**src/rtl/branch_resolver_if.sv**
```systemverilog
// Decode/EX/feedback bundle for branch_resolver.
// BRANCH_RESOLVER_STATS_EN adds the statistics counters to the bundle.
interface branch_resolver_if #(
  parameter int ADDR_WIDTH = 32,
  parameter int DEPTH      = 4
);
  logic                        i_dec_valid;
  logic                        i_dec_is_jump;
  logic [ADDR_WIDTH-1:0]       i_dec_pc;
  logic                        i_dec_prediction;
  logic [ADDR_WIDTH-1:0]       i_dec_recovery_target;
  logic                        o_full;
  logic                        i_ex_valid;
  logic                        i_ex_outcome;
  logic                        i_flush;
  logic                        o_fb_valid;
  logic [ADDR_WIDTH-1:0]       o_fb_pc;
  logic                        o_fb_prediction;
  logic                        o_fb_outcome;
  logic                        o_redirect_valid;
  logic [ADDR_WIDTH-1:0]       o_redirect_pc;
  logic [$clog2(DEPTH):0]      o_count;
  logic                        o_err;
`ifdef BRANCH_RESOLVER_STATS_EN
  logic [31:0]                 o_stat_branches;
  logic [31:0]                 o_stat_mispredicts;

  modport master (
    output i_dec_valid, i_dec_is_jump, i_dec_pc, i_dec_prediction, i_dec_recovery_target,
           i_ex_valid, i_ex_outcome, i_flush,
    input  o_full, o_fb_valid, o_fb_pc, o_fb_prediction, o_fb_outcome,
           o_redirect_valid, o_redirect_pc, o_count, o_err,
           o_stat_branches, o_stat_mispredicts
  );
  modport slave (
    input  i_dec_valid, i_dec_is_jump, i_dec_pc, i_dec_prediction, i_dec_recovery_target,
           i_ex_valid, i_ex_outcome, i_flush,
    output o_full, o_fb_valid, o_fb_pc, o_fb_prediction, o_fb_outcome,
           o_redirect_valid, o_redirect_pc, o_count, o_err,
           o_stat_branches, o_stat_mispredicts
  );
`else
  modport master (
    output i_dec_valid, i_dec_is_jump, i_dec_pc, i_dec_prediction, i_dec_recovery_target,
           i_ex_valid, i_ex_outcome, i_flush,
    input  o_full, o_fb_valid, o_fb_pc, o_fb_prediction, o_fb_outcome,
           o_redirect_valid, o_redirect_pc, o_count, o_err
  );
  modport slave (
    input  i_dec_valid, i_dec_is_jump, i_dec_pc, i_dec_prediction, i_dec_recovery_target,
           i_ex_valid, i_ex_outcome, i_flush,
    output o_full, o_fb_valid, o_fb_pc, o_fb_prediction, o_fb_outcome,
           o_redirect_valid, o_redirect_pc, o_count, o_err
  );
`endif
endinterface

```
**src/rtl/branch_resolver.sv**
```systemverilog
// In-order tracker of predicted branches; resolves the oldest against EX and emits feedback/redirect.
// Optional macro BRANCH_RESOLVER_STATS_EN adds saturating branch/mispredict counters.
module branch_resolver #(
  parameter int ADDR_WIDTH = 32,
  parameter int DEPTH      = 4
) (
  input logic             clk,
  input logic             rst,
  branch_resolver_if.slave bus
);
  localparam int PW = $clog2(DEPTH);
  localparam int CW = PW + 1;

  typedef struct packed {
    logic [ADDR_WIDTH-1:0] pc;
    logic                  pred;
    logic [ADDR_WIDTH-1:0] rtgt;
  } entry_t;

  entry_t          mem [DEPTH];
  entry_t          head_e;
  logic [PW-1:0]   head, tail;
  logic [CW-1:0]   count;
  logic            full, pop, mispredict_now, push;

  assign full           = (count == CW'(DEPTH));
  assign head_e         = mem[head];
  assign pop            = bus.i_ex_valid & (count != '0);
  assign mispredict_now = pop & (bus.i_ex_outcome != head_e.pred);
  // A full queue still takes a push when a correct pop frees the head slot this cycle.
  assign push = bus.i_dec_valid & ~bus.i_dec_is_jump & ~bus.i_flush & ~mispredict_now
              & (~full | pop);

  assign bus.o_full  = full;
  assign bus.o_count = count;

  always_ff @(posedge clk) begin
    if (push) mem[tail] <= '{pc: bus.i_dec_pc, pred: bus.i_dec_prediction,
                             rtgt: bus.i_dec_recovery_target};
  end

  always_ff @(posedge clk or posedge rst) begin
    if (rst) begin
      head                 <= '0;
      tail                 <= '0;
      count                <= '0;
      bus.o_fb_valid       <= 1'b0;
      bus.o_fb_pc          <= '0;
      bus.o_fb_prediction  <= 1'b0;
      bus.o_fb_outcome     <= 1'b0;
      bus.o_redirect_valid <= 1'b0;
      bus.o_redirect_pc    <= '0;
      bus.o_err            <= 1'b0;
    end else begin
      bus.o_fb_valid       <= pop;
      bus.o_redirect_valid <= mispredict_now;
      if (pop) begin
        bus.o_fb_pc         <= head_e.pc;
        bus.o_fb_prediction <= head_e.pred;
        bus.o_fb_outcome    <= bus.i_ex_outcome;
      end
      if (mispredict_now) bus.o_redirect_pc <= head_e.rtgt;
      if (bus.i_ex_valid && count == '0) bus.o_err <= 1'b1;
      if (push) tail <= tail + PW'(1);
      // Push is already suppressed on mispredict/flush, so tail is stable and head can snap to it.
      if (mispredict_now || bus.i_flush) begin
        head  <= tail;
        count <= '0;
      end else begin
        if (pop) head <= head + PW'(1);
        case ({push, pop})
          2'b10:   count <= count + CW'(1);
          2'b01:   count <= count - CW'(1);
          default: count <= count;
        endcase
      end
    end
  end

`ifdef BRANCH_RESOLVER_STATS_EN
  always_ff @(posedge clk or posedge rst) begin
    if (rst) begin
      bus.o_stat_branches    <= '0;
      bus.o_stat_mispredicts <= '0;
    end else begin
      if (pop && bus.o_stat_branches != 32'hFFFF_FFFF)
        bus.o_stat_branches <= bus.o_stat_branches + 32'd1;
      if (mispredict_now && bus.o_stat_mispredicts != 32'hFFFF_FFFF)
        bus.o_stat_mispredicts <= bus.o_stat_mispredicts + 32'd1;
    end
  end
`endif
endmodule
```
**src/flat_wrapper.sv**
```systemverilog
// flat-port wrapper written by rule: the top's interface ports become plain ports
module branch_resolver_flat 
#(
  parameter int ADDR_WIDTH = 32,
  parameter int DEPTH      = 4
)
  (clk, rst, bus_i_dec_valid, bus_i_dec_is_jump, bus_i_dec_pc, bus_i_dec_prediction, bus_i_dec_recovery_target, bus_i_ex_valid, bus_i_ex_outcome, bus_i_flush, bus_o_full, bus_o_fb_valid, bus_o_fb_pc, bus_o_fb_prediction, bus_o_fb_outcome, bus_o_redirect_valid, bus_o_redirect_pc, bus_o_count, bus_o_err);
  branch_resolver_if #(.ADDR_WIDTH(ADDR_WIDTH), .DEPTH(DEPTH)) bus_i ();
  input logic clk;
  input logic rst;
  input wire logic [$bits(bus_i.i_dec_valid)-1:0] bus_i_dec_valid;
  input wire logic [$bits(bus_i.i_dec_is_jump)-1:0] bus_i_dec_is_jump;
  input wire logic [$bits(bus_i.i_dec_pc)-1:0] bus_i_dec_pc;
  input wire logic [$bits(bus_i.i_dec_prediction)-1:0] bus_i_dec_prediction;
  input wire logic [$bits(bus_i.i_dec_recovery_target)-1:0] bus_i_dec_recovery_target;
  input wire logic [$bits(bus_i.i_ex_valid)-1:0] bus_i_ex_valid;
  input wire logic [$bits(bus_i.i_ex_outcome)-1:0] bus_i_ex_outcome;
  input wire logic [$bits(bus_i.i_flush)-1:0] bus_i_flush;
  output wire logic [$bits(bus_i.o_full)-1:0] bus_o_full;
  output wire logic [$bits(bus_i.o_fb_valid)-1:0] bus_o_fb_valid;
  output wire logic [$bits(bus_i.o_fb_pc)-1:0] bus_o_fb_pc;
  output wire logic [$bits(bus_i.o_fb_prediction)-1:0] bus_o_fb_prediction;
  output wire logic [$bits(bus_i.o_fb_outcome)-1:0] bus_o_fb_outcome;
  output wire logic [$bits(bus_i.o_redirect_valid)-1:0] bus_o_redirect_valid;
  output wire logic [$bits(bus_i.o_redirect_pc)-1:0] bus_o_redirect_pc;
  output wire logic [$bits(bus_i.o_count)-1:0] bus_o_count;
  output wire logic [$bits(bus_i.o_err)-1:0] bus_o_err;
  assign bus_i.i_dec_valid = bus_i_dec_valid;
  assign bus_i.i_dec_is_jump = bus_i_dec_is_jump;
  assign bus_i.i_dec_pc = bus_i_dec_pc;
  assign bus_i.i_dec_prediction = bus_i_dec_prediction;
  assign bus_i.i_dec_recovery_target = bus_i_dec_recovery_target;
  assign bus_i.i_ex_valid = bus_i_ex_valid;
  assign bus_i.i_ex_outcome = bus_i_ex_outcome;
  assign bus_i.i_flush = bus_i_flush;
  assign bus_o_full = bus_i.o_full;
  assign bus_o_fb_valid = bus_i.o_fb_valid;
  assign bus_o_fb_pc = bus_i.o_fb_pc;
  assign bus_o_fb_prediction = bus_i.o_fb_prediction;
  assign bus_o_fb_outcome = bus_i.o_fb_outcome;
  assign bus_o_redirect_valid = bus_i.o_redirect_valid;
  assign bus_o_redirect_pc = bus_i.o_redirect_pc;
  assign bus_o_count = bus_i.o_count;
  assign bus_o_err = bus_i.o_err;
  branch_resolver #(.ADDR_WIDTH(ADDR_WIDTH), .DEPTH(DEPTH)) u_core (.clk(clk), .rst(rst), .bus(bus_i));
endmodule
```
**config.mk**
```make
export PLATFORM = ihp-sg13g2
export DESIGN_NAME = branch_resolver_flat
export DESIGN_NICKNAME = d
export VERILOG_FILES = /design/src/rtl/branch_resolver_if.sv /design/src/rtl/branch_resolver.sv /design/src/flat_wrapper.sv
export SDC_FILE = /design/constraint.sdc
export NUM_CORES = 1
export LEC_CHECK = 0
export ABC_AREA = 1
export BUFFER_PORTS_ARGS = -buffer_cell sg13g2_buf_1
export CAP_MARGIN = 20
export CELL_PAD_IN_SITES_DETAIL_PLACEMENT = 0
export CELL_PAD_IN_SITES_GLOBAL_PLACEMENT = 2
export CORE_UTILIZATION = 44
export CTS_CLUSTER_DIAMETER = 60
export DETAILED_ROUTE_END_ITERATION = 6
export PLACE_DENSITY = 0.89
export SYNTH_ARGS = -nofsm -noshare
export SYNTH_HDL_FRONTEND = slang
export SYNTH_SLANG_ARGS = --single-unit
export TNS_END_PERCENT = 20
```
**constraint.sdc**
```tcl
create_clock -name clk -period 3.6 [get_ports clk]
set_input_delay 0.36 -clock clk [delete_from_list [all_inputs] [get_ports clk]]
set_output_delay 0.36 -clock clk [all_outputs]
set_load 0.1 [all_outputs]
```
**ihp-sg13g2_excerpts/config.mk**
```make
# From ihp-sg13g2/config.mk (excerpt)
# The design's config.mk overrides what is set with ?=.
export DONT_USE_CELLS += \
sg13g2_lgcp_1 \
sg13g2_sighold \
sg13g2_slgcp_1 \
sg13g2_dfrbp_2
export IO_PLACER_V ?= Metal2
export IO_PLACER_H ?= Metal3
export MIN_ROUTING_LAYER    ?= Metal2
export MAX_ROUTING_LAYER    ?= Metal5
```
**ihp-sg13g2_excerpts/tech.lef**
```lef
# From ihp-sg13g2/lef/sg13g2_tech.lef (excerpt)
LAYER Metal1
  TYPE ROUTING ;
  DIRECTION HORIZONTAL ;
  PITCH 0.42 ;
  WIDTH 0.16 ;
END Metal1
LAYER Metal2
  TYPE ROUTING ;
  DIRECTION VERTICAL ;
  PITCH 0.48 ;
  WIDTH 0.20 ;
END Metal2
LAYER Metal3
  TYPE ROUTING ;
  DIRECTION HORIZONTAL ;
  PITCH 0.42 ;
  WIDTH 0.20 ;
END Metal3
LAYER Metal4
  TYPE ROUTING ;
  DIRECTION VERTICAL ;
  PITCH 0.48 ;
  WIDTH 0.20 ;
END Metal4
LAYER Metal5
  TYPE ROUTING ;
  DIRECTION HORIZONTAL ;
  PITCH 0.42 ;
  WIDTH 0.20 ;
END Metal5
# From ihp-sg13g2/lef/sg13g2_stdcell.lef (excerpt)
SITE CoreSite
  CLASS CORE ;
  SIZE 0.48 BY 3.78 ;
END CoreSite
```
**ihp-sg13g2_excerpts/setRC.tcl**
```tcl
# From ihp-sg13g2/setRC.tcl (excerpt)
# Resistance in kohm and capacitance in pF, per um of wire. Final timing uses extracted values instead.
set_layer_rc -layer Metal2 -resistance 2.53519E-03 -capacitance 1.69121E-04
set_layer_rc -layer Metal3 -resistance 1.54329E-03 -capacitance 1.82832E-04
set_layer_rc -layer Metal4 -resistance 6.31424E-04 -capacitance 1.66454E-04
set_layer_rc -layer Metal5 -resistance 6.84051E-04 -capacitance 8.57431E-05
set_wire_rc -signal -resistance 2.07259E-03 -capacitance 1.73072E-04
set_wire_rc -clock -resistance 2.48603E-03 -capacitance 1.44812E-04
```
**ihp-sg13g2_excerpts/cells.lib**
```liberty
/* Excerpt of the cell library that the flow read, with its values unchanged. Cells: for some kinds
   of gate, the type with the most instances after synthesis of run 1. Some cells of the worst setup
   path after synthesis of run 1 are included. Delay tables are given for some arcs of that path,
   cut to the rows and columns near its slews and loads. Of an arc's conditions, only those that set
   its delay on the path are kept. Further tables are examples, with their first few index points
   only. Everything else is left out. */
/* ihp-sg13g2/lib/sg13g2_stdcell_typ_1p20V_25C.lib */
library (sg13g2_stdcell_typ_1p20V_25C) {
  delay_model : table_lookup;
  capacitive_load_unit (1,pf);
  leakage_power_unit : "1pW";
  time_unit : "1ns";
  voltage_unit : "1V";
  nom_temperature : 25;
  nom_voltage : 1.2;
  operating_conditions (sg13g2_stdcell_typ_1p20V_25C) {
    process : 1;
    temperature : 25;
    voltage : 1.2;
  }
  lu_table_template (TIMING_DELAY_7x7ds1) {
    variable_1 : input_net_transition;
    variable_2 : total_output_net_capacitance;
  }
  power_lut_template (passive_POWER_7x1ds1) {
    variable_1 : input_transition_time;
  }
  cell (sg13g2_buf_16) {
    area : 45.36;
    pin (X) {
      direction : "output";
      function : "A";
      timing () {
        related_pin : "A";
        timing_sense : positive_unate;
        timing_type : combinational;
        cell_rise (TIMING_DELAY_7x7ds1) {
          index_1 ("0.0186, 0.0966");
          index_2 ("0.001, 0.3744");
          values ( \
            "0.0559696, 0.129942", \
            "0.09361, 0.168776" \
          );
        }
      }
    }
    pin (A) {
      direction : "input";
      capacitance : 0.0170499;
    }
  }
  cell (sg13g2_dfrbpq_1) {
    area : 48.9888;
    cell_leakage_power : 510.516;
    pin (Q) {
      direction : "output";
      function : "IQ";
      timing () {
        related_pin : "CLK";
        timing_sense : non_unate;
        timing_type : rising_edge;
        cell_fall (TIMING_DELAY_7x7ds1) {
          index_1 ("0.0186, 0.0966");
          index_2 ("0.0648, 0.108, 0.18");
          values ( \
            "0.300859, 0.396453, 0.555453", \
            "0.338701, 0.434144, 0.593605" \
          );
        }
      }
    }
    pin (CLK) {
      direction : "input";
      capacitance : 0.00276968;
      internal_power () {
        rise_power (passive_POWER_7x1ds1) {
          index_1 ("0.0186, 0.0966");
          values ( \
            "0.0110468, 0.0106605" \
          );
        }
      }
    }
    pin (D) {
      direction : "input";
      capacitance : 0.00141962;
    }
    pin (RESET_B) {
      direction : "input";
      capacitance : 0.00508666;
    }
    ff (IQ,IQN) {
      clear : "RESET_B'";
      clocked_on : "CLK";
      next_state : "D";
    }
  }
  cell (sg13g2_inv_4) {
    area : 10.8864;
    pin (Y) {
      direction : "output";
      function : "!(A)";
      timing () {
        related_pin : "A";
        timing_sense : negative_unate;
        timing_type : combinational;
        cell_fall (TIMING_DELAY_7x7ds1) {
          index_1 ("0.0186, 0.0966");
          index_2 ("0.001, 0.0936, 0.156");
          values ( \
            "0.0162646, 0.0721143, 0.106943", \
            "0.0319803, 0.117677, 0.155566" \
          );
        }
      }
    }
    pin (A) {
      direction : "input";
      capacitance : 0.0112211;
    }
  }
  cell (sg13g2_nand2_1) {
    area : 7.2576;
    cell_leakage_power : 81.2456;
    pin (Y) {
      direction : "output";
      function : "!(A*B)";
    }
    pin (A) {
      direction : "input";
      capacitance : 0.00288593;
    }
    pin (B) {
      direction : "input";
      capacitance : 0.00297812;
    }
  }
  cell (sg13g2_nand3_1) {
    area : 9.072;
    pin (Y) {
      direction : "output";
      function : "!(A*B*C)";
      timing () {
        related_pin : "C";
        timing_sense : negative_unate;
        timing_type : combinational;
        cell_rise (TIMING_DELAY_7x7ds1) {
          index_1 ("0.0966, 0.174");
          index_2 ("0.001, 0.0234");
          values ( \
            "0.0617536, 0.139592", \
            "0.0792797, 0.175198" \
          );
        }
      }
    }
    pin (A) {
      direction : "input";
      capacitance : 0.00287977;
    }
    pin (B) {
      direction : "input";
      capacitance : 0.00300949;
    }
    pin (C) {
      direction : "input";
      capacitance : 0.00297917;
    }
  }
  cell (sg13g2_nor2_1) {
    area : 7.2576;
    pin (Y) {
      direction : "output";
      function : "!(A+B)";
      timing () {
        related_pin : "B";
        timing_sense : negative_unate;
        timing_type : combinational;
        cell_rise (TIMING_DELAY_7x7ds1) {
          index_1 ("0.0186, 0.0966, 0.174, 0.3294, 0.6408, 1.263");
          index_2 ("0.001, 0.0234, 0.039, 0.0648, 0.108");
          values ( \
            "0.0354437, 0.167884, 0.257977, 0.406183, 0.654438", \
            "0.0583183, 0.203188, 0.293381, 0.442158, 0.690831", \
            "0.0706742, 0.236449, 0.327929, 0.476635, 0.725244", \
            "0.0875366, 0.294866, 0.395804, 0.54924, 0.798443", \
            "0.110238, 0.382659, 0.507416, 0.682432, 0.944948", \
            "0.139966, 0.503209, 0.664244, 0.885028, 1.19355" \
          );
        }
      }
    }
    pin (A) {
      direction : "input";
      capacitance : 0.00304068;
    }
    pin (B) {
      direction : "input";
      capacitance : 0.00291906;
    }
  }
  cell (sg13g2_o21ai_1) {
    area : 9.072;
    cell_leakage_power : 126.64;
    pin (Y) {
      direction : "output";
      function : "!((A1+A2)*B1)";
      timing () {
        related_pin : "B1";
        timing_sense : negative_unate;
        timing_type : combinational;
        when : "(!A1 * A2)";
        cell_rise (TIMING_DELAY_7x7ds1) {
          index_1 ("0.0186, 0.0966, 0.174");
          index_2 ("0.001, 0.0234, 0.039");
          values ( \
            "0.0262113, 0.103863, 0.156151", \
            "0.049992, 0.147256, 0.200681", \
            "0.0625123, 0.18345, 0.241251" \
          );
        }
      }
    }
    pin (A1) {
      direction : "input";
      capacitance : 0.00337155;
    }
    pin (A2) {
      direction : "input";
      capacitance : 0.0033406;
    }
    pin (B1) {
      direction : "input";
      capacitance : 0.00320963;
    }
  }
}
```
# Cells and area after synthesis of run 1, for the excerpt's cell types
[synth_cell_usage]
columns = ["cell_type", "n", "area_um2"]
rows = [
  ["o21ai_1", 458, 4155.0],
  ["dfrbpq_1", 336, 16460.2],
  ["nand2_1", 275, 1995.8],
  ["nor2_1", 69, 500.8],
  ["nand3_1", 14, 127.0],
  ["buf_16", 4, 181.4],
  ["inv_4", 2, 21.8],
  ["types not in the excerpt (12)", 393, 4182.2],
  ["total", 1551, 27624.2],
]

# Worst setup path after synthesis of run 1, arc by arc
# Ideal clock, no wire load.
[synth_launch]
path_type = "flip-flop to flip-flop"
launch_clk_at_ns = 0.0000
[synth_arcs]
columns = ["cell_type", "arc", "edges", "in_slew_ns", "fanout", "load_pF", "arc_delay_ns", "t_out_ns"]
rows = [
  ["dfrbpq_1", "CLK -> Q", "rise -> fall", 0.0000, 5, 0.1116, 0.3953, 0.3953],
  ["nor2_1", "B -> Y", "fall -> rise", 0.3419, 3, 0.0088, 0.1618, 0.5571],
  ["inv_1", "A -> Y", "rise -> fall", 0.1406, 3, 0.0086, 0.0768, 0.6338],
  ["nor2_1", "B -> Y", "fall -> rise", 0.0546, 2, 0.1030, 0.6424, 1.2763],
  ["a21oi_1", "A1 -> Y", "rise -> fall", 0.8464, 2, 0.0060, 0.2160, 1.4923],
  ["nand3_1", "C -> Y", "fall -> rise", 0.1697, 1, 0.0039, 0.0904, 1.5827],
  ["buf_4", "A -> X", "rise -> rise", 0.0643, 5, 0.0253, 0.1153, 1.6981],
  ["inv_4", "A -> Y", "rise -> fall", 0.0438, 4, 0.0114, 0.0287, 1.7268],
  ["nand3_1", "A -> Y", "fall -> rise", 0.0192, 1, 0.0039, 0.0340, 1.7607],
  ["buf_4", "A -> X", "rise -> rise", 0.0422, 5, 0.0280, 0.1056, 1.8663],
  ["buf_16", "A -> X", "rise -> rise", 0.0455, 10, 0.0813, 0.0850, 1.9513],
  ["buf_8", "A -> X", "rise -> rise", 0.0351, 10, 0.0293, 0.0750, 2.0262],
  ["nand2_1", "A -> Y", "rise -> fall", 0.0287, 1, 0.0031, 0.0422, 2.0685],
  ["o21ai_1", "B1 -> Y", "fall -> rise", 0.0323, 1, 0.0014, 0.0319, 2.1004],
]
[synth_path_end]
arrival_time_ns = 2.1004
required_time_ns = 3.4735
path_slack_ns = 1.3732

==> results of run 1 <==
final timing paths:
kind / endpoint / cells after the start
worst min-delay path: u_core.mem[2][9] / 3
max in group asynchronous: u_core.bus.o_redirect_pc[14] / 6
worst max register to register: u_core.mem[1][49] / 16
min in group asynchronous: u_core.bus.o_fb_outcome / 2
worst max-delay path: u_core.mem[1][49] / 16
worst min register to register: u_core.mem[2][36] / 2
logic make-up after synthesis:
logic type                after synthesis
muxes                                  65
buffers and inverters                 254
xor gates and xnor gates                3
other                                   1
DFF                                   336
and+or+nand+nor                       363
AOI/OAI and AO/OA                     529
layout make-up:
cell class | instances | area (sq um)
Multi-Input combinational cell | 960 | 8690
Timing Repair Buffer | 308 | 2240
Tie cell | 260 | 1890
Sequential cell | 336 | 16500
Clock buffer | 60 | 2480
Fill cell | 3469 | 28800
Clock inverter | 10 | 58.1
Inverter | 142 | 784
per-layer routing:
layer   track usage (%)  wire [um]  vias up
Metal3             12.9      21900       87
Metal5                0          0        -
Metal2             18.6      25800     4920
Metal4           0.0842        530        0
Metal1                -          -     6152
per-stage QoR:
| step | power [mW] | area [sq um] |
|---|---|---|
| CTS | 15.4 | 32600 |
| floorplan | 11.1 | 29500 |
| global placement | 12.0 | 30100 |
| finish | 15.3 | 32600 |
| global route | 16.1 | 32600 |
| detailed placement | 12.1 | 30100 |
report_power, final:
group / switching, mW / total, mW / internal [mW]
sequential: 0.555 / 7.86 / 7.31
combinational: 2.88 / 4.11 / 1.23
clock: 1.11 / 3.31 / 2.20
sequential cells by signal, indices dropped and copies added (netlist names):
name	count
u_core.bus.o_fb_outcome	1
u_core.bus.o_fb_pc	32
u_core.bus.o_err	1
u_core.bus.o_count	3
u_core.tail	2
u_core.bus.o_fb_valid	1
u_core.bus.o_fb_prediction	1
u_core.bus.o_redirect_valid	1
u_core.bus.o_redirect_pc	32
u_core.mem	260
u_core.head	2
layout by cell type (no fill, tap or decap):
cell,netlist,final
nand2b_1,3,3
nor2_2,1,1
inv_2,0,2
buf_16,4,49
nor2_1,69,69
mux2_1,65,65
a21oi_1,71,71
buf_8,40,11
tiehi,1,260
inv_4,2,2
buf_1,49,306
nand2_1,275,275
nor2b_1,1,1
o21ai_1,458,458
xnor2_1,3,3
buf_2,14,1
dfrbpq_1,336,336
nand3_1,14,14
buf_4,5,1
inv_1,140,148
worst reg2reg max path, stage by stage, from the launching register on:
cell and delay, ns:
dfrbpq_1 0.24, inv_4 0.06, buf_1 0.15, nand2_1 0.06, nand3_1 0.10, nand2_1 0.08
nand2b_1 0.06, nand3_1 0.04, buf_1 0.24, nand3_1 0.32, inv_4 0.07, nand3_1 0.31
buf_1 0.18, buf_1 0.14, buf_1 0.17, buf_1 0.16, o21ai_1 0.11
==> results.sh, run 1 <==
export IMPL_yosys_area_top_type="dfrbpq_1"
export IMPL_die_h_um=286
export IMPL_worstMarginPinSlew_ns=0.469
export IMPL_fin_crit_sh_pct=72.8
export IMPL_placed_cells=2006
export IMPL_min_path_type="input pin to flop"
export IMPL_rsz0062_at_grt="no"
export IMPL_start_util_pct=45.0
export IMPL_max_freq_mhz=382
export IMPL_power_leakage_nw=1970
export IMPL_overflow=0
export IMPL_startpoint="u_core.head[0]"
export IMPL_synth_compound_area_share_pct=17.4
export IMPL_synth_top_cell_area_share_pct=59.6
export IMPL_post_synth_top_count_cell="o21ai_1"
export IMPL_cts_buffers=54
export IMPL_cts_path_max_buffers=3
export IMPL_routedWlPerCell_um=23.3
export IMPL_path_max_fanout=8
export IMPL_synthTopCellsByArea="dfrbpq_1, o21ai_1, nand2_1"
export IMPL_antenna_left=0
export IMPL_setup_viol=0
export IMPL_cts_hold_buffers=0
export IMPL_viasPerCell=5.38
export IMPL_r2r_start="u_core.head[0]"
export IMPL_ctsResizeCount=0
export IMPL_syn_area_per_cell_sq_um=17.8
export IMPL_drive_gt1_share_pct=3.23
export IMPL_dp_hpwl_um=37200
export IMPL_hp_start="bus_i_dec_recovery_target[9]"
export IMPL_synthesis_area_sq_um=27600
export IMPL_clock_latency_ns=0.32
export IMPL_whs_ns=0.277
export IMPL_fp_dieW_um=286
export IMPL_reg2reg_slack_ns=0.98
export IMPL_synth_flop_cell="dfrbpq_1"
export IMPL_ys_ff_latch=336
export IMPL_drv_fanout=0
export IMPL_drc=0
export IMPL_nets=2134
export IMPL_place_ws_ns=0.952
export IMPL_ys_top_cells_by_count="o21ai_1, dfrbpq_1, nand2_1"
export IMPL_p_per_area_nw_per_um2=469
export IMPL_maxSlewHeadroom_pct=81.3
export IMPL_finalSetupTns_ns=0
export IMPL_cts_tree="built"
export IMPL_gp_congestion=0.494
export IMPL_grt_usage_pct=7.75
export IMPL_crit_arrival_ns=2.80
export IMPL_h_tree_depth=3
export IMPL_core_sq_um=61400
export IMPL_period_needed_ns=2.62
export IMPL_grt_max_degree=9
export IMPL_final_hold_viol_count=0
export IMPL_drv_slew=0
export IMPL_critPathKind="flop to flop"
export IMPL_end_kind="flop"
export IMPL_cts_setup_buffers=0
export IMPL_grt_pass1_vias=11776
export IMPL_synthMuxAreaShare_pct=4.27
export IMPL_vias=11159
export IMPL_final_instance_count_excl_fill=2076
export IMPL_ios=145
export IMPL_critical_path_max_stage_delay_ns=0.32
export IMPL_rows=65
export IMPL_first_iter_violations=432
export IMPL_io_buffers=144
export IMPL_required_ns=3.78
export IMPL_synthXorXnorAreaFrac_pct=0.158
export IMPL_path_cells="inv_4 > buf_1 > nand2_1 > nand3_1 > nand2_1 > nand2b_1 > nand3_1 > buf_1 > nand3_1 > inv_4 > nand3_1 > buf_1 > buf_1 > buf_1 > buf_1 > o21ai_1"
export IMPL_crit_slowest_cell="nand3_1"
export IMPL_routed_wirelength_um=48300
export IMPL_synth_cell_types=19
export IMPL_crit_path_start_kind="flop"
export IMPL_cts_sinks=336
export IMPL_synth_comb_area_leader="compound AO/OA/AOI/OAI gates"
export IMPL_outcome="complete, no violations"
export IMPL_cp_top_family="buffers and inverters"
export IMPL_cpMostUsedCell="buf_1"
export IMPL_synthSimpleGateAreaFrac_pct=9.67
export IMPL_antenna_found_initial=0
export IMPL_syn_inst=1551
export IMPL_layout_setup_ws_ns=0.981
export IMPL_yosysWarningCount=1
export IMPL_synth_yosys_seq_area_share_pct=59.6
export IMPL_die_area_sq_um=81500
export IMPL_ir_drop_mv=6.75
export IMPL_cp_num_buf_inv=8
export IMPL_tapCellCount=0
export IMPL_drtPass1Iterations=5
export IMPL_n_antenna_cell=0
export IMPL_finish_utilization_pct=53.1
export IMPL_area_delta_synth_final_pct=18.0
export IMPL_skew_ns=0.00642
export IMPL_drv_cap=0
export IMPL_clk_pin_slew_ns=0.03
export IMPL_clockRootBuffer="buf_8"
export IMPL_grt_pass1_wl_um=76600
Power figures use the tool's default switching activity.
==> run 2: changes to the inputs <==
--- a/config.mk
+++ b/config.mk
@@ -5,15 +5,15 @@
 export SDC_FILE = /design/constraint.sdc
 export NUM_CORES = 1
 export LEC_CHECK = 0
-export ABC_AREA = 1
+export ABC_AREA = 0
 export BUFFER_PORTS_ARGS = -buffer_cell sg13g2_buf_1
 export CAP_MARGIN = 20
 export CELL_PAD_IN_SITES_DETAIL_PLACEMENT = 0
 export CELL_PAD_IN_SITES_GLOBAL_PLACEMENT = 2
-export CORE_UTILIZATION = 44
+export CORE_UTILIZATION = 41
 export CTS_CLUSTER_DIAMETER = 60
 export DETAILED_ROUTE_END_ITERATION = 6
-export PLACE_DENSITY = 0.89
+export PLACE_DENSITY = 0.78
 export SYNTH_ARGS = -nofsm -noshare
 export SYNTH_HDL_FRONTEND = slang
 export SYNTH_SLANG_ARGS = --single-unit
==> constraint.sdc (replaced) <==
create_clock -name clk -period 2.3 [get_ports clk]
set_input_delay 0.23 -clock clk [delete_from_list [all_inputs] [get_ports clk]]
set_output_delay 0.23 -clock clk [all_outputs]
set_load 0.1 [all_outputs]
==> results.sh, run 2 <==
export IMPL_reg2regPathDepth=5
export IMPL_ys_ff_latch=336
export IMPL_grt_pass1_wl_um=66100
export IMPL_drv_slew=0
export IMPL_cpMostUsedCell="buf_1"
export IMPL_p_per_area_nw_per_um2=761
export IMPL_synthSimpleGateAreaFrac_pct=1.34
export IMPL_drv_cap=0
export IMPL_die_area_sq_um=83100
export IMPL_n_antenna_cell=0
export IMPL_nets=1406
export IMPL_path_max_fanout=8
export IMPL_grt_max_degree=9
export IMPL_path_cells="buf_1 > buf_1 > buf_1 > mux4_1 > mux2_1"
export IMPL_synth_flop_cell="dfrbpq_1"
export IMPL_cts_buffers=55
export IMPL_min_path_type="input pin to flop"
export IMPL_syn_area_per_cell_sq_um=31.2
export IMPL_synthTopCellsByArea="dfrbpq_1, mux2_1, mux4_1"
export IMPL_startpoint="u_core.head[0]"
export IMPL_synthesis_area_sq_um=26300
export IMPL_synthXorXnorAreaFrac_pct=0.276
export IMPL_layout_common_cells="dfrbpq_1, mux2_1, tiehi"
export IMPL_critical_path_endpoint="u_core.bus.o_fb_pc[1]"
export IMPL_drv_fanout=0
export IMPL_synth_compound_area_share_pct=0.455
export IMPL_rsz0062_at_grt="no"
export IMPL_clockRootBuffer="buf_8"
export IMPL_critical_path_max_stage_delay_ns=0.43
export IMPL_reg2reg_slack_ns=0.39
export IMPL_r2r_end="u_core.bus.o_fb_pc[1]"
export IMPL_skew_ns=0.00952
export IMPL_die_h_um=288
export IMPL_synth_cell_types=30
export IMPL_setup_viol=0
export IMPL_worstMarginPinSlew_ns=0.483
export IMPL_post_synth_top_count_cell="dfrbpq_1"
export IMPL_final_common_cell="dfrbpq_1"
export IMPL_max_freq_mhz=523
export IMPL_fin_crit_sh_pct=83.1
export IMPL_ctsResizeCount=0
export IMPL_synthMuxAreaShare_pct=32.0
export IMPL_antenna_found_initial=0
export IMPL_drive_gt1_share_pct=6.68
export IMPL_routed_wirelength_um=43900
export IMPL_vias=7689
export IMPL_cts_path_max_buffers=3
export IMPL_outcome="complete, no violations"
export IMPL_yosys_area_top_type="dfrbpq_1"
export IMPL_reg_largest_list="u_core.mem (260), u_core.bus.o_fb_pc (32), u_core.bus.o_redirect_pc (32)"
export IMPL_io_buffers=144
export IMPL_gp_congestion=0.498
export IMPL_end_kind="flop"
export IMPL_finalSetupTns_ns=0
export IMPL_synth_top_cell_area_share_pct=62.6
export IMPL_power_leakage_nw=2200
export IMPL_drc=0
export IMPL_overflow=0
export IMPL_grt_usage_pct=6.87
export IMPL_tapCellCount=0
export IMPL_antenna_left=0
export IMPL_r2r_start="u_core.head[0]"
export IMPL_h_tree_depth=3
export IMPL_first_iter_violations=272
export IMPL_viasPerCell=5.70
export IMPL_whs_ns=0.134
export IMPL_grt_pass1_vias=8783
export IMPL_area_delta_synth_final_pct=20.4
export IMPL_maxSlewHeadroom_pct=80.7
export IMPL_core_sq_um=63100
export IMPL_period_needed_ns=1.91
export IMPL_cts_sinks=336
export IMPL_routedWlPerCell_um=32.6
export IMPL_syn_inst=842
export IMPL_largest_reg_flops=260
export IMPL_fp_dieW_um=288
export IMPL_ir_drop_mv=7.41
export IMPL_regMostFlops="u_core.mem"
export IMPL_critPathKind="flop to flop"
export IMPL_start_util_pct=41.7
export IMPL_required_ns=2.50
export IMPL_dp_hpwl_um=32400
export IMPL_cts_tree="built"
export IMPL_ys_top_cells_by_count="dfrbpq_1, mux2_1, mux4_1"
export IMPL_cts_setup_buffers=0
export IMPL_synth_yosys_seq_area_share_pct=62.6
export IMPL_cts_hold_buffers=0
export IMPL_clock_latency_ns=0.33
export IMPL_drtPass1Iterations=4
export IMPL_final_hold_viol_count=0
export IMPL_crit_path_start_kind="flop"
export IMPL_synth_comb_area_leader="multiplexers"
export IMPL_ios=145
export IMPL_crit_arrival_ns=2.11
export IMPL_clk_pin_slew_ns=0.03
export IMPL_yosysWarningCount=1
export IMPL_crit_slowest_cell="buf_1"
export IMPL_rows=66
## run 2: changes by cell type after synthesis, sizes merged, moves of 3 or more
cell and change:
and2 +3, mux4 +65, nand2 -268, buf -55, mux2 +262, nor3 +3
nor2 -67, nand3 -13, nor4 +3, o21ai -457, inv -135, a21o +3
a21oi -67, nand3b +5
## run 2: through the flow
step / instances / setup slack [ns] / cell area (sq um) / power [mW] / util (%)
after floorplan: 1101 / 0.541 / 28200 / 17.8 / -
after global placement: 1277 / 0.387 / 29100 / 19.0 / 46.1
after detailed placement: 1277 / 0.366 / 29100 / 19.0 / 46.1
after CTS: 1348 / 0.348 / 31700 / 24.3 / 50.2
after global routing: 1348 / 0.267 / 31700 / 25.1 / 50.2
final: 1348 / 0.388 / 31700 / 24.1 / 50.2
## run 2: worst min-delay path by stage
stage	from	to	slack [ns]	cells past startpoint
floorplan	u_core.mem[1][14]	u_core.mem[1][14]	0.30	1
global placement	u_core.bus.o_err	u_core.bus.o_err	0.29	1
detailed placement	u_core.bus.o_err	u_core.bus.o_err	0.29	1
CTS	bus_i_dec_pc[4]	u_core.mem[2][37]	0.10	2
global route	bus_i_dec_pc[4]	u_core.mem[2][37]	0.10	2
finish	bus_i_dec_pc[10]	u_core.mem[3][43]	0.13	2
## run 2: critical path, delay by kind of cell (launching register included)
| kind | cells | cell delay [ns] |
|---|---|---|
| flops | 1 | 0.21 |
| buf+inv | 3 | 1.14 |
| mux | 2 | 0.43 |
## run 2: cell type report
| class | instances | area, sq um |
|---|---|---|
| Timing Repair Buffer | 233 | 1770 |
| Multi-Input combinational cell | 441 | 8950 |
| Clock buffer | 62 | 2510 |
| Tie cell | 260 | 1890 |
| Clock inverter | 9 | 63.5 |
| Inverter | 7 | 38.1 |
| Sequential cell | 336 | 16500 |
| Fill cell | 3311 | 31400 |
## run 2: power by group
part / switching, mW / total, mW / internal, mW
clock: 1.75 / 5.23 / 3.48
combinational: 3.26 / 6.24 / 2.98
sequential: 0.918 / 12.6 / 11.7
## run 2: routing by layer
layer	up-vias	wire [um]	GRT usage (%)
Metal5	-	0	0
Metal4	0	127	0
Metal3	27	21300	12.0
Metal2	3449	22500	15.8
Metal1	4213	-	-
## run 2: kinds of logic (layout without fill, tap and decap cells)
logic type,after synthesis,count (layout)
multiplexers,392,392
flip-flops,336,336
buffers and inverters,64,311
AND/OR/NAND/NOR,33,33
AO/OA/AOI/OAI,11,11
XOR/XNOR,5,5
other,1,260
==> run 3: changes to the inputs <==
==> constraint.sdc (replaced) <==
create_clock -name clk -period 1.6 [get_ports clk]
set_input_delay 0.16 -clock clk [delete_from_list [all_inputs] [get_ports clk]]
set_output_delay 0.16 -clock clk [all_outputs]
set_load 0.1 [all_outputs]
==> results.sh, run 3 (synthesized netlist as in run 2, its figures left out) <==
export IMPL_dpl_cell_area_sq_um=29600
export IMPL_final_area_sq_um=32300
export IMPL_critPathKind="flop to flop"
export IMPL_fin_crit_sh_pct=94.2
export IMPL_cts_buffers=55
export IMPL_cts_sinks=336
export IMPL_setup_viol=0
export IMPL_reg_largest_list="u_core.mem (260), u_core.bus.o_fb_pc (32), u_core.bus.o_redirect_pc (32)"
export IMPL_routedWlPerCell_um=32.6
export IMPL_path_max_fanout=8
export IMPL_max_freq_mhz=664
export IMPL_regMostFlops="u_core.mem"
export IMPL_drv_cap=0
export IMPL_overflow=0
export IMPL_gp_congestion=0.504
export IMPL_layout_setup_ws_ns=0.0933
export IMPL_fillCellCount=3280
export IMPL_grt_max_degree=9
export IMPL_cts_tree="built"
export IMPL_grt_pass1_vias=8915
export IMPL_die_area_sq_um=83100
export IMPL_finalSetupTns_ns=0
export IMPL_grt_pass1_wl_um=67400
export IMPL_drc=0
export IMPL_clockRootBuffer="buf_8"
export IMPL_min_path_type="input pin to flop"
export IMPL_final_common_cell="dfrbpq_1"
export IMPL_drive_gt1_share_pct=9.76
export IMPL_drv_fanout=0
export IMPL_r2r_start="u_core.head[0]"
export IMPL_whs_ns=0.0625
export IMPL_hp_start="bus_i_dec_recovery_target[20]"
export IMPL_skew_ns=0.0129
export IMPL_tapCellCount=0
export IMPL_h_tree_depth=3
export IMPL_final_instance_count_excl_fill=1363
export IMPL_antenna_left=0
export IMPL_core_sq_um=63100
export IMPL_die_h_um=288
export IMPL_start_util_pct=41.7
export IMPL_period_needed_ns=1.51
export IMPL_power_mw=34.8
export IMPL_drtPass1Iterations=4
export IMPL_grt_usage_pct=6.98
export IMPL_antenna_found_initial=0
export IMPL_nets=1423
export IMPL_largest_reg_flops=260
export IMPL_required_ns=1.80
export IMPL_clk_pin_slew_ns=0.03
export IMPL_n_antenna_cell=0
export IMPL_cts_hold_buffers=0
export IMPL_finish_utilization_pct=51.2
export IMPL_clock_latency_ns=0.33
export IMPL_p_per_area_nw_per_um2=1080
export IMPL_cts_path_max_buffers=3
export IMPL_place_ws_ns=-0.0145
export IMPL_layout_common_cells="dfrbpq_1, mux2_1, tiehi"
export IMPL_final_hold_viol_count=0
export IMPL_io_buffers=144
export IMPL_end_kind="flop"
export IMPL_routed_wirelength_um=44500
export IMPL_placed_cells=1286
export IMPL_multiInputGateArea_sq_um=8950
export IMPL_worstMarginPinSlew_ns=0.483
export IMPL_dp_hpwl_um=32700
export IMPL_outcome="complete, no violations"
export IMPL_regArea_sq_um=16500
export IMPL_startpoint="u_core.head[0]"
export IMPL_ir_drop_mv=12.6
export IMPL_fp_dieW_um=288
export IMPL_crit_path_start_kind="flop"
export IMPL_area_delta_synth_final_pct=22.7
export IMPL_crit_arrival_ns=1.71
export IMPL_first_iter_violations=217
export IMPL_viasPerCell=5.70
export IMPL_vias=7763
export IMPL_rows=66
export IMPL_maxSlewHeadroom_pct=80.7
export IMPL_power_leakage_nw=2180
export IMPL_ios=145
export IMPL_drv_slew=0
## run 3: final cells by class
| type | count | share of cell area [%] |
|---|---|---|
| clock inverters | 9 | 0.197 |
| multi-input cells | 441 | 27.7 |
| tie cells | 260 | 5.85 |
| inverters | 7 | 0.124 |
| flip-flops and latches | 336 | 51.0 |
| repair buffers | 250 | 7.34 |
| clock buffers | 60 | 7.76 |
## run 3: critical path: stages, from the launching register on
cell and delay [ns]:
dfrbpq_1 0.20, mux4_1 0.25, xnor2_1 0.12, nor2_2 0.11, nor4_2 0.17, buf_2 0.15
buf_8 0.11, buf_4 0.11, mux2_1 0.16
## run 3: layer usage
metal	vias up	global-route usage, %	wire, um
Metal2	3480	16.4	23400
Metal4	5	0	237
Metal3	33	11.9	20800
Metal1	4245	-	-
Metal5	-	0	13
## run 3: path summary, 6_finish.rpt
kind	depth (start not counted)	slack, ns	endpoint
max in group asynchronous	4	1.01	u_core.bus.o_fb_pc[13]
min in group asynchronous	2	0.17	u_core.bus.o_redirect_pc[31]
setup / recovery	8	0.09	u_core.mem[2][36]
setup reg to reg	8	0.09	u_core.mem[2][36]
hold / removal	2	0.06	u_core.mem[3][20]
hold reg to reg	1	0.28	u_core.bus.o_err
## run 3: what timing repair did
action	CTS	global route
resized for setup	1	13
pin swaps	1	5
gates cloned	0	0
setup buffers	0	8
endpoints found under the setup margin	36	238
## run 3: report_power, final
| group | internal (mW) | switching, mW |
|---|---|---|
| clock | 5.00 | 2.56 |
| combinational | 4.40 | 4.65 |
| sequential | 16.8 | 1.36 |
| total | 26.2 | 8.57 |
